Note: the PDK is modified. The flow below ran on ASAP7 with modified .lib files, in which the cells' delays, pin capacitances and power were randomly rescaled. The results are therefore not those of the original ASAP7. The other PDK files (.lef, .gds, wire RC) are unchanged.

`src/rtl/lightning_axis_pkg.sv`:
```
`default_nettype none
// ============================================================================
// Module   : lightning_axis_pkg
// Purpose  : Shared FSM encoding and probe constants for the AXIS delay
//            calibrator.
// Revision : 1.0 - initial release
// ============================================================================
package lightning_axis_pkg;

  typedef enum logic [1:0] {
    ST_IDLE  = 2'd0,
    ST_PROBE = 2'd1,
    ST_WAIT  = 2'd2
  } cal_state_e;

  // Probe beats are built by replicating this word across the data bus.
  localparam logic [15:0] PROBE_WORD = 16'hA5C3;

  localparam int AVG_ROUNDS = 4;

endpackage : lightning_axis_pkg
`default_nettype wire

```
`src/rtl/axis_probe_matcher.sv`:
```
`default_nettype none
// ============================================================================
// Module   : axis_probe_matcher
// Purpose  : Combinational detector for a returning probe beat
//            (valid, last and data equal to the probe pattern).
// Revision : 1.0 - initial release
// ============================================================================
module axis_probe_matcher
  import lightning_axis_pkg::*;
#(
  parameter int                    DATA_WIDTH    = 256,
  parameter logic [DATA_WIDTH-1:0] PROBE_PATTERN = {DATA_WIDTH/16{PROBE_WORD}}
) (
  input  logic [DATA_WIDTH-1:0] s_axis_tdata,
  input  logic                  s_axis_tvalid,
  input  logic                  s_axis_tlast,
  output logic                  match
);

  assign match = s_axis_tvalid && s_axis_tlast && (s_axis_tdata == PROBE_PATTERN);

endmodule : axis_probe_matcher
`default_nettype wire

```
`src/rtl/axis_delay_calibrator.sv`:
```
`default_nettype none
// ============================================================================
// Module   : axis_delay_calibrator
// Purpose  : Emits a single probe beat and measures the cycles until it
//            returns on the loopback stream; reports latency or timeout.
//            Optional macro DELAY_CAL_AVG_EN averages four rounds per start.
// Revision : 1.0 - initial release
// ============================================================================
module axis_delay_calibrator
  import lightning_axis_pkg::*;
#(
  parameter int                    DATA_WIDTH    = 256,
  parameter logic [DATA_WIDTH-1:0] PROBE_PATTERN = {DATA_WIDTH/16{PROBE_WORD}},
  parameter int                    MAX_WAIT      = 1024
) (
  input  logic                  clk,
  input  logic                  rst,
  input  logic                  start,
  output logic [DATA_WIDTH-1:0] m_axis_tdata,
  output logic                  m_axis_tvalid,
  output logic                  m_axis_tlast,
  input  logic [DATA_WIDTH-1:0] s_axis_tdata,
  input  logic                  s_axis_tvalid,
  input  logic                  s_axis_tlast,
  output logic [15:0]           delay_count,
  output logic                  busy,
  output logic                  done,
  output logic                  timeout
);

  localparam logic [15:0] MAX_WAIT_CNT = 16'(MAX_WAIT);

  cal_state_e            state_q, state_d;
  logic [15:0]           counter_q, counter_d;
  logic [15:0]           delay_count_q, delay_count_d;
  logic                  busy_q, busy_d;
  logic                  done_q, done_d;
  logic                  timeout_q, timeout_d;
  logic                  m_tvalid_q, m_tvalid_d;
  logic                  m_tlast_q, m_tlast_d;
  logic [DATA_WIDTH-1:0] m_tdata_q, m_tdata_d;
  logic                  match_w;

`ifdef DELAY_CAL_AVG_EN
  localparam logic [1:0] LAST_ROUND = 2'(AVG_ROUNDS - 1);

  logic [1:0]  round_q, round_d;
  logic [17:0] sum_q, sum_d;
  logic [17:0] sum_plus_w;

  assign sum_plus_w = sum_q + {2'b00, counter_q};
`endif

  axis_probe_matcher #(
    .DATA_WIDTH   (DATA_WIDTH),
    .PROBE_PATTERN(PROBE_PATTERN)
  ) u_matcher (
    .s_axis_tdata (s_axis_tdata),
    .s_axis_tvalid(s_axis_tvalid),
    .s_axis_tlast (s_axis_tlast),
    .match        (match_w)
  );

  always_comb begin
    state_d       = state_q;
    counter_d     = counter_q;
    delay_count_d = delay_count_q;
    done_d        = 1'b0;
    timeout_d     = 1'b0;
`ifdef DELAY_CAL_AVG_EN
    round_d       = round_q;
    sum_d         = sum_q;
`endif

    case (state_q)
      ST_IDLE: begin
        if (start) begin
          state_d = ST_PROBE;
`ifdef DELAY_CAL_AVG_EN
          round_d = 2'd0;
          sum_d   = 18'd0;
`endif
        end
      end

      // A beat returning in the probe cycle itself is never sampled here.
      ST_PROBE: begin
        counter_d = 16'd1;
        state_d   = ST_WAIT;
      end

      ST_WAIT: begin
        if (match_w) begin
`ifdef DELAY_CAL_AVG_EN
          if (round_q == LAST_ROUND) begin
            delay_count_d = sum_plus_w[17:2];
            done_d        = 1'b1;
            state_d       = ST_IDLE;
          end else begin
            sum_d   = sum_plus_w;
            round_d = round_q + 2'd1;
            state_d = ST_PROBE;
          end
`else
          delay_count_d = counter_q;
          done_d        = 1'b1;
          state_d       = ST_IDLE;
`endif
        end else if (counter_q == MAX_WAIT_CNT) begin
          timeout_d = 1'b1;
          state_d   = ST_IDLE;
        end else begin
          counter_d = counter_q + 16'd1;
        end
      end

      default: begin
        state_d = ST_IDLE;
      end
    endcase

    // Outputs are registered from the next state so they align with it.
    busy_d     = (state_d != ST_IDLE);
    m_tvalid_d = (state_d == ST_PROBE);
    m_tlast_d  = (state_d == ST_PROBE);
    m_tdata_d  = (state_d == ST_PROBE) ? PROBE_PATTERN : '0;
  end

  always_ff @(posedge clk) begin
    if (rst) begin
      state_q       <= ST_IDLE;
      counter_q     <= 16'd0;
      delay_count_q <= 16'd0;
      busy_q        <= 1'b0;
      done_q        <= 1'b0;
      timeout_q     <= 1'b0;
      m_tvalid_q    <= 1'b0;
      m_tlast_q     <= 1'b0;
      m_tdata_q     <= '0;
`ifdef DELAY_CAL_AVG_EN
      round_q       <= 2'd0;
      sum_q         <= 18'd0;
`endif
    end else begin
      state_q       <= state_d;
      counter_q     <= counter_d;
      delay_count_q <= delay_count_d;
      busy_q        <= busy_d;
      done_q        <= done_d;
      timeout_q     <= timeout_d;
      m_tvalid_q    <= m_tvalid_d;
      m_tlast_q     <= m_tlast_d;
      m_tdata_q     <= m_tdata_d;
`ifdef DELAY_CAL_AVG_EN
      round_q       <= round_d;
      sum_q         <= sum_d;
`endif
    end
  end

  assign m_axis_tdata  = m_tdata_q;
  assign m_axis_tvalid = m_tvalid_q;
  assign m_axis_tlast  = m_tlast_q;
  assign delay_count   = delay_count_q;
  assign busy          = busy_q;
  assign done          = done_q;
  assign timeout       = timeout_q;

endmodule : axis_delay_calibrator
`default_nettype wire

```
`config.mk`:
```
export PLATFORM = asap7
export DESIGN_NAME = axis_delay_calibrator
export DESIGN_NICKNAME = d
export VERILOG_FILES = /design/src/rtl/lightning_axis_pkg.sv /design/src/rtl/axis_probe_matcher.sv /design/src/rtl/axis_delay_calibrator.sv
export SDC_FILE = /design/constraint.sdc
export NUM_CORES = 1
export LEC_CHECK = 0
export BC_NLDM_LIB_FILES = /design/modified/asap7sc7p5t_AO_RVT_FF_nldm_211120.lib /design/modified/asap7sc7p5t_INVBUF_RVT_FF_nldm_220122.lib /design/modified/asap7sc7p5t_OA_RVT_FF_nldm_211120.lib /design/modified/asap7sc7p5t_SIMPLE_RVT_FF_nldm_211120.lib /design/modified/asap7sc7p5t_SEQ_RVT_FF_nldm_220123.lib
export BUFFER_PORTS_ARGS = -buffer_cell BUFx2_ASAP7_75t_R
export CORE_AREA = 1 1 17.4 17.6
export CORNER = BC
export CTS_CLUSTER_SIZE = 8
export DETAILED_ROUTE_END_ITERATION = 10
export DIE_AREA = 0 0 18.4 18.6
export GPL_ROUTABILITY_DRIVEN = 0
export HOLD_SLACK_MARGIN = 5.0
export SYNTH_ARGS = -nofsm -noshare
export SYNTH_HDL_FRONTEND = slang
export SYNTH_SLANG_ARGS = --single-unit
```
`constraint.sdc`:
```
# times in ps, capacitances in fF
create_clock -name clk -period 560 [get_ports clk]
set_input_delay 28 -clock clk [delete_from_list [all_inputs] [get_ports clk]]
set_output_delay 28 -clock clk [all_outputs]
set_load 3 [all_outputs]
```
`asap7_excerpts/config.mk`:
```
# Some lines of asap7/config.mk
# The design's config.mk overrides what is set with ?=.
export DONT_USE_CELLS          = *x1p*_ASAP7* *xp*_ASAP7*
export DONT_USE_CELLS          += SDF* ICG*
export IO_PLACER_H             ?= M4
export IO_PLACER_V             ?= M5
export MIN_ROUTING_LAYER       ?= M2
export MIN_CLK_ROUTING_LAYER   ?= M4
export MAX_ROUTING_LAYER       ?= M7
```
`asap7_excerpts/tech.lef`:
```
# Some lines of asap7/lef/asap7_tech_1x_201209.lef
LAYER M1
  TYPE ROUTING ;
  DIRECTION VERTICAL ;
  PITCH 0.036 ;
  WIDTH 0.018 ;
END M1
LAYER M2
  TYPE ROUTING ;
  DIRECTION HORIZONTAL ;
  WIDTH 0.018 ;
  PITCH 0.045 0.036 ;
END M2
LAYER M3
  TYPE ROUTING ;
  DIRECTION VERTICAL ;
  PITCH 0.036 ;
  WIDTH 0.018 ;
END M3
LAYER M4
  TYPE ROUTING ;
  DIRECTION HORIZONTAL ;
  PITCH 0.048 ;
  WIDTH 0.024 ;
END M4
LAYER M5
  TYPE ROUTING ;
  DIRECTION VERTICAL ;
  PITCH 0.048 ;
  WIDTH 0.024 ;
END M5
LAYER M6
  TYPE ROUTING ;
  DIRECTION HORIZONTAL ;
  PITCH 0.064 ;
  WIDTH 0.032 ;
END M6
LAYER M7
  TYPE ROUTING ;
  DIRECTION VERTICAL ;
  PITCH 0.064 ;
  WIDTH 0.032 ;
  TYPE ROUTING ;
  DIRECTION VERTICAL ;
END M7
# Some lines of asap7/lef/asap7sc7p5t_28_R_1x_220121a.lef
SITE asap7sc7p5t
  CLASS CORE ;
  SIZE 0.054 BY 0.270 ;
END asap7sc7p5t
```
`asap7_excerpts/setRC.tcl`:
```
# Some lines of asap7/setRC.tcl
# kohm/um and fF/um, for estimates until the routed wires are extracted.
set_layer_rc -layer M2 -resistance 4.62311E-02 -capacitance 1.84542E-01
set_layer_rc -layer M3 -resistance 3.63251E-02 -capacitance 1.53955E-01
set_layer_rc -layer M4 -resistance 2.03083E-02 -capacitance 1.89434E-01
set_layer_rc -layer M5 -resistance 1.93005E-02 -capacitance 1.71593E-01
set_layer_rc -layer M6 -resistance 1.18619E-02 -capacitance 1.76146E-01
set_layer_rc -layer M7 -resistance 1.25311E-02 -capacitance 1.47030E-01
set_wire_rc -signal -resistance 3.23151E-02 -capacitance 1.73323E-01
set_wire_rc -clock -resistance 5.13971E-02 -capacitance 1.44549E-01
```
`asap7_excerpts/modified/cells.lib`:
```
/* modified .lib: these are not the original PDK's values */
/* Excerpt of the modified library that the flow read. Cells: for some kinds of gate, the type with
   the most instances after synthesis of run 1. Some cells of the worst setup path after layout of
   run 1 are included. Delay tables are given for some arcs of that path, cut to the rows and
   columns near its slews and loads. Of an arc's conditions, only those that set its delay on the
   path are kept. Further tables are examples, with their first few index points only. All files
   have the units and conditions of the first. Everything else is left out. */
/* /design/modified/asap7sc7p5t_AO_RVT_FF_nldm_211120.lib (modified) */
library (asap7sc7p5t_AO_RVT_FF_nldm_211120) {
  delay_model : table_lookup;
  capacitive_load_unit (1,ff);
  leakage_power_unit : "1pW";
  time_unit : "1ps";
  voltage_unit : "1V";
  nom_voltage : 0.77;
  lu_table_template (delay_template_7x7_x1) {
    variable_1 : input_net_transition;
    variable_2 : total_output_net_capacitance;
  }
  cell (AO221x1_ASAP7_75t_R) {
    area : 0.1458;
    leakage_power () {
      value : 58.2256;
    }
    pin (Y) {
      direction : output;
      function : "(A1 * A2) + (B1 * B2) + (C)";
      timing () {
        related_pin : "A1";
        timing_sense : positive_unate;
        timing_type : combinational;
        cell_rise (delay_template_7x7_x1) {
          index_1 ("5, 10");
          index_2 ("0.72, 1.44");
          values ( \
            "18.3038, 20.6527", \
            "19.5345, 21.8865" \
          );
        }
      }
    }
    pin (A1) {
      direction : input;
      capacitance : 0.550618;
      rise_capacitance : 0.542724;
      fall_capacitance : 0.550618;
    }
    pin (A2) {
      direction : input;
      capacitance : 0.514723;
      rise_capacitance : 0.511736;
      fall_capacitance : 0.514723;
    }
    pin (B1) {
      direction : input;
      capacitance : 0.598957;
      rise_capacitance : 0.598942;
      fall_capacitance : 0.598957;
    }
    pin (B2) {
      direction : input;
      capacitance : 0.564465;
      rise_capacitance : 0.564465;
      fall_capacitance : 0.559137;
    }
    pin (C) {
      direction : input;
      capacitance : 0.561133;
      rise_capacitance : 0.553022;
      fall_capacitance : 0.561133;
    }
  }
}
/* /design/modified/asap7sc7p5t_INVBUF_RVT_FF_nldm_220122.lib (modified) */
library (asap7sc7p5t_INVBUF_RVT_FF_nldm_211120) {
  lu_table_template (delay_template_7x7_x1) {
    variable_1 : input_net_transition;
    variable_2 : total_output_net_capacitance;
  }
  power_lut_template (power_template_7x7_x1) {
    variable_1 : input_transition_time;
    variable_2 : total_output_net_capacitance;
  }
  cell (BUFx2_ASAP7_75t_R) {
    area : 0.0729;
    leakage_power () {
      value : 85.239;
    }
    pin (Y) {
      direction : output;
      function : "A";
      timing () {
        related_pin : "A";
        timing_sense : positive_unate;
        timing_type : combinational;
        cell_rise (delay_template_7x7_x1) {
          index_1 ("5, 10");
          index_2 ("1.44, 2.88");
          values ( \
            "12.3197, 14.54", \
            "13.8, 16.0146" \
          );
        }
      }
      internal_power () {
        related_pin : "A";
        rise_power (power_template_7x7_x1) {
          index_1 ("5, 10, 20");
          index_2 ("1.44, 2.88");
          values ( \
            "0.254597, 0.266216", \
            "0.246976, 0.257093", \
            "0.240506, 0.247574" \
          );
        }
      }
    }
    pin (A) {
      direction : input;
      capacitance : 0.565501;
      rise_capacitance : 0.565501;
      fall_capacitance : 0.565172;
    }
  }
  cell (INVx1_ASAP7_75t_R) {
    area : 0.04374;
    leakage_power () {
      value : 37.8348;
    }
    pin (Y) {
      direction : output;
      function : "!A";
    }
    pin (A) {
      direction : input;
      capacitance : 0.875156;
      rise_capacitance : 0.875108;
      fall_capacitance : 0.875156;
    }
  }
  cell (INVx2_ASAP7_75t_R) {
    area : 0.05832;
    pin (Y) {
      direction : output;
      function : "!A";
      timing () {
        related_pin : "A";
        timing_sense : negative_unate;
        timing_type : combinational;
        cell_rise (delay_template_7x7_x1) {
          index_1 ("10, 20");
          index_2 ("11.52, 23.04, 46.08");
          values ( \
            "15.7715, 27.7466, 51.6421", \
            "18.5404, 30.4508, 54.3051" \
          );
        }
      }
    }
    pin (A) {
      direction : input;
      capacitance : 1.69018;
      rise_capacitance : 1.68895;
      fall_capacitance : 1.69018;
    }
  }
}
/* /design/modified/asap7sc7p5t_OA_RVT_FF_nldm_211120.lib (modified) */
library (asap7sc7p5t_OA_RVT_FF_nldm_211120) {
  lu_table_template (delay_template_7x7_x1) {
    variable_1 : input_net_transition;
    variable_2 : total_output_net_capacitance;
  }
  cell (OA211x2_ASAP7_75t_R) {
    area : 0.11664;
    leakage_power () {
      value : 98.883;
    }
    pin (Y) {
      direction : output;
      function : "(A1 * B * C) + (A2 * B * C)";
    }
    pin (A1) {
      direction : input;
      capacitance : 0.606106;
      rise_capacitance : 0.601036;
      fall_capacitance : 0.606106;
    }
    pin (A2) {
      direction : input;
      capacitance : 0.638869;
      rise_capacitance : 0.638475;
      fall_capacitance : 0.638869;
    }
    pin (B) {
      direction : input;
      capacitance : 0.489459;
      rise_capacitance : 0.489459;
      fall_capacitance : 0.481926;
    }
    pin (C) {
      direction : input;
      capacitance : 0.500932;
      rise_capacitance : 0.500932;
      fall_capacitance : 0.491839;
    }
  }
  cell (OA22x2_ASAP7_75t_R) {
    area : 0.1458;
    pin (Y) {
      direction : output;
      function : "(A1 * B1) + (A1 * B2) + (A2 * B1) + (A2 * B2)";
      timing () {
        related_pin : "B1";
        timing_sense : positive_unate;
        timing_type : combinational;
        when : "(A1 * !A2 * !B2)";
        cell_rise (delay_template_7x7_x1) {
          index_1 ("5, 10");
          index_2 ("1.44, 2.88, 5.76");
          values ( \
            "15.8492, 18.2452, 22.3728", \
            "16.7915, 19.2011, 23.3153" \
          );
        }
      }
    }
    pin (A1) {
      direction : input;
      capacitance : 0.684112;
      rise_capacitance : 0.675549;
      fall_capacitance : 0.684112;
    }
    pin (A2) {
      direction : input;
      capacitance : 0.727542;
      rise_capacitance : 0.727203;
      fall_capacitance : 0.727542;
    }
    pin (B1) {
      direction : input;
      capacitance : 0.630787;
      rise_capacitance : 0.630787;
      fall_capacitance : 0.630401;
    }
    pin (B2) {
      direction : input;
      capacitance : 0.692391;
      rise_capacitance : 0.692391;
      fall_capacitance : 0.685016;
    }
  }
}
/* /design/modified/asap7sc7p5t_SIMPLE_RVT_FF_nldm_211120.lib (modified) */
library (asap7sc7p5t_SIMPLE_RVT_FF_nldm_250407) {
  lu_table_template (delay_template_7x7) {
    variable_1 : input_net_transition;
    variable_2 : total_output_net_capacitance;
  }
  power_lut_template (power_template_7x7) {
    variable_1 : input_transition_time;
    variable_2 : total_output_net_capacitance;
  }
  cell (AND4x1_ASAP7_75t_R) {
    area : 0.10206;
    cell_leakage_power : 59.632;
    leakage_power () {
      value : 59.632;
    }
    pin (Y) {
      direction : output;
      function : "(A * B * C * D)";
      timing () {
        related_pin : "B";
        timing_sense : positive_unate;
        timing_type : combinational;
        cell_rise (delay_template_7x7) {
          index_1 ("80, 160, 320");
          index_2 ("0.72, 1.44, 2.88");
          values ( \
            "23.2196, 25.4905, 29.2281", \
            "28.3675, 30.7344, 34.5664", \
            "36.0156, 38.6302, 42.7108" \
          );
        }
      }
      internal_power () {
        related_pin : "D";
        rise_power (power_template_7x7) {
          index_1 ("5, 10, 20");
          index_2 ("0.72, 1.44");
          values ( \
            "0.56625, 0.576977", \
            "0.551697, 0.562218", \
            "0.536257, 0.545343" \
          );
        }
      }
    }
    pin (A) {
      direction : input;
      capacitance : 0.815412;
      rise_capacitance : 0.813921;
      fall_capacitance : 0.815412;
    }
    pin (B) {
      direction : input;
      capacitance : 0.761185;
      rise_capacitance : 0.761185;
      fall_capacitance : 0.748112;
    }
    pin (C) {
      direction : input;
      capacitance : 0.759018;
      rise_capacitance : 0.759018;
      fall_capacitance : 0.744784;
    }
    pin (D) {
      direction : input;
      capacitance : 0.781269;
      rise_capacitance : 0.781269;
      fall_capacitance : 0.766132;
    }
  }
  cell (NAND2x1_ASAP7_75t_R) {
    area : 0.08748;
    cell_leakage_power : 103.692;
    leakage_power () {
      value : 103.692;
    }
    pin (Y) {
      direction : output;
      function : "(!A) + (!B)";
    }
    pin (A) {
      direction : input;
      capacitance : 1.48899;
      rise_capacitance : 1.48899;
      fall_capacitance : 1.44253;
    }
    pin (B) {
      direction : input;
      capacitance : 1.49116;
      rise_capacitance : 1.48894;
      fall_capacitance : 1.49116;
    }
  }
  cell (NAND3x2_ASAP7_75t_R) {
    area : 0.2916;
    pin (Y) {
      direction : output;
      function : "(!A) + (!B) + (!C)";
      timing () {
        related_pin : "A";
        timing_sense : negative_unate;
        timing_type : combinational;
        cell_rise (delay_template_7x7) {
          index_1 ("40, 80");
          index_2 ("23.04, 46.08");
          values ( \
            "48.5159, 79.1483", \
            "62.1697, 92.9881" \
          );
        }
      }
    }
    pin (A) {
      direction : input;
      capacitance : 3.98972;
      rise_capacitance : 3.97572;
      fall_capacitance : 3.98972;
    }
    pin (B) {
      direction : input;
      capacitance : 3.8929;
      rise_capacitance : 3.8929;
      fall_capacitance : 3.76901;
    }
    pin (C) {
      direction : input;
      capacitance : 3.61187;
      rise_capacitance : 3.61187;
      fall_capacitance : 3.47764;
    }
  }
  cell (NOR2x1_ASAP7_75t_R) {
    area : 0.08748;
    cell_leakage_power : 38.5332;
    leakage_power () {
      value : 38.5332;
    }
    pin (Y) {
      direction : output;
      function : "(!A * !B)";
      timing () {
        related_pin : "B";
        timing_sense : negative_unate;
        timing_type : combinational;
        cell_fall (delay_template_7x7) {
          index_1 ("20, 40, 80, 160");
          index_2 ("2.88, 5.76, 11.52, 23.04");
          values ( \
            "17.3274, 24.9875, 39.9175, 69.5926", \
            "22.2082, 31.6951, 47.0421, 76.7379", \
            "28.703, 41.2715, 60.4483, 91.1316", \
            "37.2728, 53.7572, 79.168, 117.818" \
          );
        }
      }
    }
    pin (A) {
      direction : input;
      capacitance : 1.44896;
      rise_capacitance : 1.40016;
      fall_capacitance : 1.44896;
    }
    pin (B) {
      direction : input;
      capacitance : 1.46857;
      rise_capacitance : 1.46857;
      fall_capacitance : 1.46597;
    }
  }
  cell (OR4x1_ASAP7_75t_R) {
    area : 0.10206;
    cell_leakage_power : 92.1916;
    leakage_power () {
      value : 92.1916;
    }
    pin (Y) {
      direction : output;
      function : "(A) + (B) + (C) + (D)";
      timing () {
        related_pin : "A";
        timing_sense : positive_unate;
        timing_type : combinational;
        cell_rise (delay_template_7x7) {
          index_1 ("5, 10");
          index_2 ("0.72, 1.44, 2.88");
          values ( \
            "9.06219, 10.9333, 14.4424", \
            "10.357, 12.2304, 15.7497" \
          );
        }
      }
    }
    pin (A) {
      direction : input;
      capacitance : 0.775177;
      rise_capacitance : 0.775177;
      fall_capacitance : 0.773348;
    }
    pin (B) {
      direction : input;
      capacitance : 0.724101;
      rise_capacitance : 0.71053;
      fall_capacitance : 0.724101;
    }
    pin (C) {
      direction : input;
      capacitance : 0.722554;
      rise_capacitance : 0.707606;
      fall_capacitance : 0.722554;
    }
    pin (D) {
      direction : input;
      capacitance : 0.743923;
      rise_capacitance : 0.727671;
      fall_capacitance : 0.743923;
    }
  }
  cell (TIELOx1_ASAP7_75t_R) {
    area : 0.04374;
    cell_leakage_power : 2.03477;
    leakage_power () {
      value : 2.03477;
    }
    pin (L) {
      direction : output;
      function : "0";
    }
  }
}
/* /design/modified/asap7sc7p5t_SEQ_RVT_FF_nldm_220123.lib (modified) */
library (asap7sc7p5t_SEQ_RVT_FF_nldm_220123) {
  lu_table_template (delay_template_7x7) {
    variable_1 : input_net_transition;
    variable_2 : total_output_net_capacitance;
  }
  power_lut_template (passive_power_template_7x1) {
    variable_1 : input_transition_time;
  }
  cell (DFFHQNx1_ASAP7_75t_R) {
    area : 0.2916;
    leakage_power () {
      value : 152.205;
    }
    pin (QN) {
      direction : output;
      function : "IQN";
      timing () {
        related_pin : "CLK";
        timing_sense : non_unate;
        timing_type : rising_edge;
        cell_fall (delay_template_7x7) {
          index_1 ("10, 20");
          index_2 ("0.72, 1.44, 2.88, 5.76");
          values ( \
            "28.6841, 31.7195, 36.6307, 44.1609", \
            "30.9918, 34.0281, 38.9342, 46.4668" \
          );
        }
      }
    }
    pin (CLK) {
      direction : input;
      capacitance : 0.54289;
      rise_capacitance : 0.538147;
      fall_capacitance : 0.54289;
      internal_power () {
        when : "(!D * !QN)";
        fall_power (passive_power_template_7x1) {
          index_1 ("5, 10");
          values ( \
            "1.08761, 1.07883" \
          );
        }
      }
    }
    pin (D) {
      direction : input;
      capacitance : 0.646204;
      rise_capacitance : 0.646204;
      fall_capacitance : 0.644026;
    }
    ff (IQN,IQNN) {
      clocked_on : "CLK";
      next_state : "!D";
    }
  }
}
```
# results with the modified .lib
=== After elaboration in Yosys (flattened, before gate mapping) ===
Cells that the tools add are included.

* Register bits: 294
* Bits of input ports: 261
* Word-level logic and storage cells: 36

* $add $sub $neg: 1
* Eq/ne operators: 7
* Multiplexer cells: 10
* Bitwise gates (word level): 1
* Reductions and logical operators: 9

{| class="wikitable"
|+ Operators by type and width
! kind !! count
|-
| $eq 256x256->1 const B || 1
|-
| $mux 256 || 1
|-
| $mux 16 || 2
|-
| $pmux 16 s2 || 1
|-
| $add 16x1->16 const B || 1
|-
| $eq 16x11->1 const B || 1
|-
| $mux 2 || 3
|-
| $pmux 2 s3 || 1
|-
| $eq 2x1->1 const B || 2
|-
| $ne 2x2->1 const B || 2
|-
| $reduce_bool 2->1 || 2
|-
| $reduce_and 3->1 || 1
|-
| $reduce_or 3->1 || 1
|-
| $eq 2x2->1 const B || 1
|-
| $logic_and 1x1->1 || 2
|-
| $logic_not 2->1 || 1
|-
| $mux 1 || 2
|-
| $reduce_and 2->1 || 1
|-
| $reduce_or 2->1 || 1
|-
| $not 1->1 || 1
|}

=== Longest topological paths before layout ===
Gate-level depths: netlist of run 1.

* Depth after elaboration: 6
* Mapped depth: 9

=== Hierarchy ===
From an unflattened synthesis of run 1, not the netlist that was laid out.

* Cells, all modules: 543
* Area total of the unflattened synthesis: 52.328 um^2

{| class="wikitable"
|+ Modules (own cells, without submodules)
! module !! instances !! cells each !! area an instance (um^2)
|-
| axis_delay_calibrator || 1 || 442 || 42.705
|-
| axis_probe_matcher || 1 || 101 || 9.623
|}

=== Worst setup path after synthesis of run 1 ===
Ideal clock, no wire load.

* Path type: reg-to-reg
* Start: register m_axis_tdata[253] (netlist name)
* End: register counter_q[12]
* Setup time: 12.9 ps
* Data arrival time: 421.6 ps
* Path slack: 125.4 ps
* Cell stages (with the launch flop): 9
* Path buffers: 1
* Clock period less this slack: 434.6 ps
* Path through: DFFHQNx1 > INVx1 > NOR2x1 > AND2x2 > AO21x1 > INVx1 > OA21x2 > BUFx2 > AO221x2

{| class="wikitable"
|+ RTL lines
! what !! RTL line !! RTL
|-
| to (signal assigned) || axis_delay_calibrator.sv:146 || <nowiki>counter_q <= counter_d;</nowiki>
|-
| to (decl) || axis_delay_calibrator.sv:34 || <nowiki>logic [15:0] counter_q, counter_d;</nowiki>
|}

=== Use of the excerpt's cells after synthesis of run 1 ===
{| class="wikitable"
|+ Instances and area
! cell type !! count !! area of all instances (um^2)
|-
| BUFx2 || 262 || 19.100
|-
| INVx1 || 91 || 3.980
|-
| AND4x1 || 50 || 5.103
|-
| DFFHQNx1 || 37 || 10.789
|-
| OR4x1 || 36 || 3.674
|-
| NOR2x1 || 28 || 2.449
|-
| NAND2x1 || 25 || 2.187
|-
| OA211x2 || 18 || 2.100
|-
| AO221x1 || 9 || 1.312
|-
| NAND3x2 || 1 || 0.292
|-
| OA22x2 || 1 || 0.146
|-
| TIELOx1 || 1 || 0.044
|-
| types not in the excerpt (19) || 104 || 11.431
|-
| total || 663 || 62.607
|}

=== Worst setup path after layout of run 1, arc by arc ===
Extracted parasitics: loads include the wires, and delays are computed at the effective capacitance, not at the whole load.

* Path type: reg-to-reg
* Launch clock arrival: 40.3 ps

{| class="wikitable"
|+ Arcs
! cell type !! timing arc !! transitions !! wire delay to the input (ps) !! input transition (ps) !! load (fF) !! arc delay (ps)
|-
| DFFHQNx1 || CLK -> QN || rise -> fall || 0.0 || 18.6 || 2.50 || 37.3
|-
| INVx2 || A -> Y || fall -> rise || 0.1 || 19.7 || 19.35 || 24.5
|-
| NOR2x1 || B -> Y || rise -> fall || 1.7 || 51.5 || 10.34 || 46.5
|-
| NAND3x2 || A -> Y || fall -> rise || 2.0 || 70.9 || 42.53 || 76.0
|-
| AND4x1 || B -> Y || rise -> rise || 21.1 || 163.2 || 0.69 || 28.4
|-
| OA22x2 || B1 -> Y || rise -> rise || 0.1 || 9.4 || 0.69 || 15.4
|}

* Data arrival time: 293.4 ps
* Required time: 594.1 ps
* Path slack: 300.8 ps

# results with the modified .lib
==> run_results.csv, run 1 <==
group,metric,value,unit
power_and_ir_drop,pwr-share-clk,22.8,%
synthesis,ys_ff_latch,37,
critical_path,endpoint_kind,"register",
final_layout,fin_area,83.46,µm²
die,core,269.5,µm²
synthesis,yosysSeqAreaShare,17.23,%
final_layout,antenna_cells,0,
synthesis,netlist_instances,663,
synthesis,synthesis.area,62.61,µm²
sta,worst_pin_slew,180.4,ps
critical_path,ff2ff_setup_slack,301,ps
die,dieHeight,18.60,µm
cts,cts_hold_buf,2,
critical_path,cp-start-kind,"register",
route,viasPerCell,6.051,
cts,ctsResizeCount,0,
cts,numClockSinks,37,
synthesis,syn_avg_cell_area,0.09443,µm²
synthesis,synth_cell_type_count,31,
route,wl_per_cell,2.169,µm
global_route,grt_pass1_wl,3288,µm
critical_path,reg2regPathDepth,5,
cts,clock_latency,41,ps
sta,finalSetupTns,0,ps
critical_path,cp.required,594,ps
sta,skew,2.753,ps
cts,root_buffer,"BUFx4",
status,status,"finished, final reports clean",
final_layout,mostFrequentLayoutCell,"BUFx2",
global_route,grt_pass1_vias,6443,
die,fp.dieW,18.40,µm
power_and_ir_drop,vdd_drop_max,3.736,mV
global_route,gr-usage-all-layers,7.451,%
final_layout,regArea,10.79,µm²
placement,placed_area,82.13,µm²
power_and_ir_drop,pwr-share-seq,37.2,%
global_route,grt-ovfl-total,0,
sta,fin_crit,259.2,ps
sta,setup_viol,0,
sta,whs,9.212,ps
sta,finalCritPeriodShare,46.29,%
sta,hold_viol,0,
sta,slew_viol_final,0,
die,num_rows,61,
cts,clk_pin_slew,19,ps
placement,place_hpwl,2127,µm
final_layout,multi_input_area,28.29,µm²
synthesis,yosysWarnings,1,
power_and_ir_drop,powerDensity,4862,nW/µm²
final_layout,area_growth,33.30,%
placement,portBuffers,409,
min_path,hp-class,"in -> reg",
final_layout,layout-drive-gt1-share,48.78,%
critical_path,crit_end,"counter_q[10]$_SDFFE_PP0P_",
critical_path,critPathLaunch,"m_axis_tdata[253]$_SDFF_PP0_",
critical_path,crit_fanout,37,
route,drt-pass1-iter-count,4,
critical_path,crit_arrival,293,ps
die,dieArea,342.2,µm²
power_and_ir_drop,power.net_switching,0.1302,mW
route,antenna_left,0,
critical_path,rr_startpoint,"m_axis_tdata[253]$_SDFF_PP0_",
cts,htreeDepth,2,
cts,cts_tree,"built",
flow_run,drv_cap,0,
route,drt_iter0_drc,111,
final_layout,final_cell_mix,"412 x BUFx2, 128 x TIELOx1, 90 x INVx1",
route,drcViolationCount,0,
power_and_ir_drop,intPower,0.2755,mW
die,io_pins,538,
cts,clockBufferDepth,2,
sta,timing.fmax,3857,MHz
power_and_ir_drop,p_comb_share,39.9,%
sta,grt_setup_unrepaired,"false",
die,start_util,23.23,%
critical_path,reg2reg_to,"counter_q[10]$_SDFFE_PP0P_",
final_layout,final_core_util,30.97,%
cts,cts_made_buffers,5,
power_and_ir_drop,switching_share,32.10,%
route,wl,2314,µm
sta,maxSlewHeadroom,43.63,%
critical_path,crit_type,"reg -> reg",
final_layout,n_fill_cell,1370,
route,num_vias,6456,
cts,postCtsSetupBuffers,0,
final_layout,nets,1205,
power_and_ir_drop,p_leak,47.32,nW
global_route,grt_max_degree,106,
[cell families (layout without fill, tap and decap cells)]
logic type             Yosys count  in the layout  share of synthesized area [%]
other                            1            128                        0.06986
buffers and inverters          357            512                          37.52
and+or+nand+nor                230            230                          37.45
AOI/OAI and AO/OA               38             38                          7.732
DFF                             37             37                          17.23
[cells in the mapped netlist]
| library cell | instances | area, µm² |
|---|---|---|
| TIELOx1 | 1 | 0.04374 |
| OR4x2 | 1 | 0.1166 |
| BUFx3 | 3 | 0.2624 |
| AND3x1 | 17 | 1.487 |
| OA31x2 | 1 | 0.2187 |
| AO221x1 | 9 | 1.312 |
| OA22x2 | 1 | 0.1458 |
| INVx1 | 91 | 3.980 |
| OA21x2 | 2 | 0.2041 |
| NAND2x1 | 25 | 2.187 |
| OR3x1 | 6 | 0.5249 |
| AND3x2 | 1 | 0.1021 |
| OR2x2 | 5 | 0.4374 |
| NAND3x1 | 6 | 0.9623 |
| AOI211x1 | 1 | 0.1750 |
| AO32x1 | 2 | 0.2333 |
| DFFHQNx1 | 37 | 10.79 |
| AND4x1 | 50 | 5.103 |
| AND2x2 | 8 | 0.6998 |
| OAI21x1 | 1 | 0.1166 |
| OR4x1 | 36 | 3.674 |
| BUFx6f | 1 | 0.1458 |
| AO21x1 | 2 | 0.1750 |
| NAND3x2 | 1 | 0.2916 |
| OA211x2 | 18 | 2.100 |
| AO221x2 | 1 | 0.1604 |
| AND5x1 | 28 | 3.266 |
| OR5x1 | 17 | 1.983 |
| BUFx2 | 262 | 19.10 |
| NOR3x1 | 1 | 0.1604 |
| NOR2x1 | 28 | 2.449 |
[flip-flops by register name, indices dropped and copies added (netlist names)]
name	count
delay_count	16
state_q	1
timeout	1
m_axis_tdata	1
counter_q	16
done	1
busy	1
[power by group through the flow]
stage	logic, mW	clock network [mW]	registers, mW
after global placement	0.160	0	0.157
final	0.162	0.0926	0.151
after floorplan	0.130	0	0.157
after CTS	0.161	0.0930	0.151
after detailed placement	0.160	0	0.157
after global routing	0.168	0.0960	0.151
[worst max-delay path: stages, from the launching register on]
cell,delay [ps]
DFFHQNx1,37
INVx2,24
NOR2x1,46
NAND3x2,76
AND4x1,28
OA22x2,15
[stage by stage]
stage | instances | setup WS [ps] | power (mW)
after detailed placement | 1056 | 277.4 | 0.3173
after global routing | 1067 | 286.7 | 0.4152
final | 1067 | 300.8 | 0.4058
after floorplan | 790 | 125.4 | 0.2868
after global placement | 1056 | 278.5 | 0.3166
after CTS | 1066 | 308.0 | 0.4052
[final cells by class]
type | instances | area share [%]
well taps | 122 | 4.263
clock buffers | 6 | 1.136
multi-input cells | 268 | 33.89
repair buffers | 413 | 36.09
clock inverters | 2 | 0.1922
tie cells | 128 | 6.709
inverters | 91 | 4.787
flip-flops and latches | 37 | 12.93
[how the worst min path moves through the flow]
stage / startpoint / end / slack, ps / cells past startpoint
after floorplan: rst / counter_q[15]$_SDFFE_PP0P_ / 24 / 1
after global placement: m_axis_tdata[253]$_SDFF_PP0_ / m_axis_tdata[253]$_SDFF_PP0_ / 36 / 1
after detailed placement: m_axis_tdata[253]$_SDFF_PP0_ / m_axis_tdata[253]$_SDFF_PP0_ / 36 / 1
after CTS: rst / counter_q[15]$_SDFFE_PP0P_ / 6 / 3
after global routing: start / m_axis_tdata[253]$_SDFF_PP0_ / 8 / 3
final: start / m_axis_tdata[253]$_SDFF_PP0_ / 9 / 3
[routing by layer]
layer	vias up	GRT usage [%]	routed length (µm)
M1	2487	-	-
M2	3003	15.14	798
M3	716	12.55	859
M4	250	6.016	423
M5	0	3.502	233
M6	0	0	0
M7	-	0	0
Note: power is estimated with default switching activity, not from simulation.
==> inputs of run 2 (changes only) <==
==> constraint.sdc (replaced) <==
# times in ps, capacitances in fF
create_clock -name clk -period 260 [get_ports clk]
set_input_delay 13 -clock clk [delete_from_list [all_inputs] [get_ports clk]]
set_output_delay 13 -clock clk [all_outputs]
set_load 3 [all_outputs]
# results with the modified .lib
==> run 2 against run 1 <==
Against the previous run:
- global-route usage up 0.096 points
- final cell count up 0.94%
- final area up 0.91%
- fmax up 9.0%
- worst setup slack worse by 280 ps
- via count up 0.26%
- utilization up 0.28 points
- clock power up 58%
- clock-buffer cell count down 1
- register-to-register slack worse by 280 ps
==> run_results.csv, run 2 (synthesized netlist as in run 1, its figures left out) <==
group,metric,value,unit
cts,ctsResizeCount,0,
die,dieArea,342.2,µm²
sta,hold_viol,0,
cts,cts_made_buffers,5,
sta,finalSetupTns,0,ps
sta,worst_pin_slew,147.1,ps
flow_run,drv_cap,0,
sta,grt_setup_unrepaired,"false",
critical_path,cp-start-kind,"register",
sta,fin_crit,237.8,ps
route,drt-pass1-iter-count,4,
sta,finalCritPeriodShare,91.46,%
final_layout,antenna_cells,0,
die,dieHeight,18.60,µm
final_layout,mostFrequentLayoutCell,"BUFx2",
route,drt_iter0_drc,91,
die,io_pins,538,
critical_path,crit_type,"reg -> reg",
route,drcViolationCount,0,
sta,whs,4.035,ps
power_and_ir_drop,powerDensity,9754,nW/µm²
route,wl_per_cell,2.178,µm
final_layout,fin_area,84.21,µm²
final_layout,n_fill_cell,1373,
min_path,min_from,"start",
placement,placed_area,83.09,µm²
cts,postCtsSetupBuffers,0,
final_layout,area_growth,34.51,%
critical_path,critPathLaunch,"counter_q[3]$_SDFFE_PP0P_",
cts,root_buffer,"BUFx4",
final_layout,final_cell_mix,"414 x BUFx2, 128 x TIELOx1, 90 x INVx1",
power_and_ir_drop,finalPower,0.8214,mW
min_path,hp-class,"in -> reg",
sta,setup_viol,0,
route,num_vias,6473,
cts,clk_pin_slew,20,ps
critical_path,cp.required,295,ps
cts,numClockSinks,37,
sta,timing.fmax,4205,MHz
route,antenna_left,0,
critical_path,crit_fanout,5,
power_and_ir_drop,vdd_drop_max,4.204,mV
cts,clockBufferDepth,2,
sta,maxSlewHeadroom,54.02,%
sta,setup_slack,22.20,ps
critical_path,endpoint_kind,"register",
route,viasPerCell,6.010,
global_route,grt_max_degree,133,
global_route,grt_pass1_vias,6485,
cts,htreeDepth,2,
global_route,grt-ovfl-total,0,
sta,skew,2.946,ps
global_route,grt_pass1_wl,3339,µm
final_layout,nets,1215,
status,status,"finished, final reports clean",
placement,pre_cts_slack,9.431,ps
die,core,269.5,µm²
cts,cts_tree,"built",
power_and_ir_drop,p_leak,48.52,nW
final_layout,layout-drive-gt1-share,49.42,%
placement,portBuffers,409,
die,fp.dieW,18.40,µm
placement,place_hpwl,2158,µm
route,wl,2346,µm
critical_path,rr_startpoint,"counter_q[3]$_SDFFE_PP0P_",
cts,cts_hold_buf,5,
sta,slew_viol_final,0,
die,start_util,23.23,%
cts,clock_latency,41,ps
die,num_rows,61,
global_route,gr-usage-all-layers,7.547,%
critical_path,crit_arrival,273,ps
-- run 2: stage by stage --
| step | util (%) | instances |
|---|---|---|
| after floorplan | - | 790 |
| after global placement | 30.83 | 1064 |
| after detailed placement | 30.83 | 1064 |
| after CTS | 31.25 | 1077 |
| after global routing | 31.25 | 1077 |
| final | 31.25 | 1077 |
-- run 2: critical path, cell delays in order, from the launching register on --
cell	delay (ps)
DFFHQNx1	42
OR4x1	29
OR3x1	28
OR3x1	31
OR3x1	28
OR2x2	22
OR4x1	26
AOI211x1	10
BUFx2	14
-- run 2: final timing paths --
check | slack, ps | endpoint | cells after the start
worst max-delay path | 22 | counter_q[15]$_SDFFE_PP0P_ | 8
worst max register to register | 22 | counter_q[15]$_SDFFE_PP0P_ | 8
worst min register to register | 41 | m_axis_tdata[253]$_SDFF_PP0_ | 1
worst min-delay path | 4 | m_axis_tdata[253]$_SDFF_PP0_ | 4
-- run 2: area by class of cell --
| cell class | instances | area (µm²) | area share, % |
|---|---|---|---|
| timing repair buffer | 423 | 31.14 | 36.98 |
| multi-input combinational | 268 | 28.34 | 33.66 |
| sequential | 37 | 10.79 | 12.81 |
| tie | 128 | 5.599 | 6.648 |
| inverter | 91 | 4.024 | 4.778 |
| tap | 122 | 3.558 | 4.224 |
| clock buffer | 5 | 0.5103 | 0.6060 |
| clock inverter | 3 | 0.2479 | 0.2943 |
-- run 2: metal layers --
layer	vias to the layer above	share of wire [%]	track usage, %	wire length [µm]
M2	3003	35	15.33	817
M4	245	17	6.050	410
M1	2507	-	-	-
M3	714	38	12.96	891
M7	-	0	0	0
M5	2	9.6	3.265	225
M6	2	0	0	0
-- run 2: where the power goes --
part | switching [mW] | internal, mW | total, mW | leakage [nW]
Combinational | 0.192 | 0.157 | 0.349 | 41.8
Clock | 0.0872 | 0.0591 | 0.146 | 0.581
Sequential | 0.00312 | 0.323 | 0.326 | 6.15
Total | 0.283 | 0.539 | 0.821 | 48.5
==> inputs of run 3 (changes only) <==
==> constraint.sdc (replaced) <==
# times in ps, capacitances in fF
create_clock -name clk -period 260 [get_ports clk]
set_input_delay 26 -clock clk [delete_from_list [all_inputs] [get_ports clk]]
set_output_delay 26 -clock clk [all_outputs]
set_load 3 [all_outputs]
# results with the modified .lib
==> run 3 against run 2 <==
Against the previous run:
- combinational power hardly changed
- die area stayed put
- critical endpoint is now counter_q[14]$_SDFFE_PP0P_
- sequential cell count stayed put
- clock-buffer cell count is 1 higher
- utilization is 0.10 points higher
- sequential power hardly changed
- wire length is 1.1% lower
- largest cell class unchanged
==> run_results.csv, run 3 (synthesized netlist as in run 1, its figures left out) <==
group,metric,value,unit
status,status,"finished, final reports clean",
critical_path,crit_top_cell,"OR3x1",
power_and_ir_drop,intPower,0.5916,mW
sta,setup_viol,0,
sta,grt_setup_unrepaired,"false",
die,num_rows,61,
route,wl,2320,µm
route,drt-pass1-iter-count,3,
sta,finalCritPeriodShare,88.71,%
sta,whs,7.976,ps
critical_path,endpoint_kind,"register",
final_layout,final_cell_mix,"412 x BUFx2, 128 x TIELOx1, 90 x INVx1",
cts,numClockSinks,37,
route,viasPerCell,5.933,
cts,postCtsSetupBuffers,0,
final_layout,mostFrequentLayoutCell,"BUFx2",
power_and_ir_drop,vdd_drop_max,6.549,mV
placement,place_hpwl,2150,µm
placement,pre_cts_slack,5.083,ps
power_and_ir_drop,pwr-share-seq,37.7,%
critical_path,crit_slowest_cell,"DFFHQNx1",
final_layout,n_fill_cell,1370,
placement,dp.cells,1064,
route,num_vias,6378,
cts,clockBufferDepth,2,
final_layout,antenna_cells,0,
sta,worst_pin_slew,130.8,ps
sta,hold_viol,0,
min_path,worstHoldPathCells,3,
power_and_ir_drop,power.net_switching,0.2750,mW
global_route,grt_max_degree,133,
sta,finalSetupTns,0,ps
sta,timing.fmax,4335,MHz
sta,skew,2.587,ps
route,antenna_left,0,
route,wl_per_cell,2.158,µm
sta,setup_slack,29.34,ps
power_and_ir_drop,p_leak,49.00,nW
cts,clock_latency,40,ps
sta,slew_viol_final,0,
power_and_ir_drop,switching_share,31.73,%
power_and_ir_drop,pwr-share-clk,22.2,%
critical_path,crit_arrival,265,ps
route,drcViolationCount,0,
final_layout,final_core_util,31.35,%
critical_path,cp-start-kind,"register",
final_layout,nets,1213,
die,core,269.5,µm²
critical_path,reg2regPathDepth,8,
sta,maxSlewHeadroom,59.11,%
die,dieArea,342.2,µm²
placement,portBuffers,409,
critical_path,crit_path_max_incr_delay,42,ps
cts,clk_pin_slew,17,ps
final_layout,area_growth,34.95,%
global_route,grt-ovfl-total,0,
cts,htreeDepth,2,
die,fp.dieW,18.40,µm
power_and_ir_drop,powerDensity,10260,nW/µm²
sta,fin_crit,230.7,ps
min_path,hp-class,"in -> reg",
die,start_util,23.23,%
critical_path,worstPathCellList,"OR4x1, OR3x1, OR3x1, OR3x1, OR2x2, INVx1, AND5x1, OA21x2",
global_route,gr-usage-all-layers,7.468,%
route,drt_iter0_drc,126,
cts,root_buffer,"BUFx4",
die,dieHeight,18.60,µm
die,io_pins,538,
global_route,grt_pass1_wl,3267,µm
critical_path,crit_fanout,5,
flow_run,drv_cap,0,
critical_path,crit_type,"reg -> reg",
final_layout,instances_no_fill,1075,
cts,cts_tree,"built",
critical_path,cp.required,294,ps
cts,ctsResizeCount,0,
cts,cts_made_buffers,5,
power_and_ir_drop,p_comb_share,40.2,%
global_route,grt_pass1_vias,6461,
final_layout,layout-drive-gt1-share,49.32,%
-- run 3: changes by cell type in the layout (fill, tap and decap cells not counted) --
cell	change
INVx2	+2
BUFx2	-2
BUFx24	+1
INVx5	-1
BUFx6f	+2
INVx3	-2
BUFx3	-2
-- run 3: final timing paths --
path	from	slack [ps]	endpoint
setup / recovery	counter_q[1]$_SDFFE_PP0P_	29	counter_q[14]$_SDFFE_PP0P_
hold reg to reg	counter_q[15]$_SDFFE_PP0P_	40	counter_q[15]$_SDFFE_PP0P_
setup reg to reg	counter_q[1]$_SDFFE_PP0P_	29	counter_q[14]$_SDFFE_PP0P_
hold / removal	start	8	m_axis_tdata[253]$_SDFF_PP0_
-- run 3: metal layers --
layer / part of all wire (%) / wire (µm) / GRT usage (%)
M7: 0 / 0 / 0
M6: 0 / 0 / 0
M5: 9.9 / 229 / 3.573
M4: 18 / 406 / 6.016
M3: 38 / 879 / 12.74
M2: 35 / 804 / 14.94
-- run 3: final cells by class --
cell class                      instances  area (µm²)  area share (%)
Multi-Input combinational cell        268       28.34           33.55
Timing Repair Buffer                  421       31.11           36.82
Tap cell                              122       3.558           4.211
Sequential cell                        37       10.79           12.77
Clock buffer                            6      0.9477           1.122
Inverter                               91       4.024           4.763
Tie cell                              128       5.599           6.626
Clock inverter                          2      0.1166          0.1381
-- run 3: power by group through the flow --
stage          Clock [mW]  Sequential [mW]  Combinational [mW]
3_5_place_dp            0            0.338               0.346
3_3_place_gp            0            0.338               0.344
4_1_cts             0.194            0.326               0.347
2_1_floorplan           0            0.338               0.260
6_report            0.192            0.326               0.348
5_1_grt             0.200            0.326               0.362
-- run 3: through the flow --
| stage | power (mW) | instance area [µm²] |
|---|---|---|
| final | 0.8666 | 84.49 |
| after CTS | 0.8670 | 84.49 |
| after detailed placement | 0.6838 | 83.21 |
| after global placement | 0.6822 | 83.21 |
| after global routing | 0.8880 | 84.49 |
| after floorplan | 0.5981 | 68.26 |
-- run 3: critical path, delay by kind of cell (launching register included) --
kind / cells / cell delay [ps]
simple gates: 6 / 161
flops: 1 / 42
compound gates: 1 / 14
buf+inv: 1 / 6
-- run 3: what timing repair did --
item	in CTS	in global routing
hold buffers	3	0
hold endpoints to repair	3	0
setup endpoints to repair	0	0
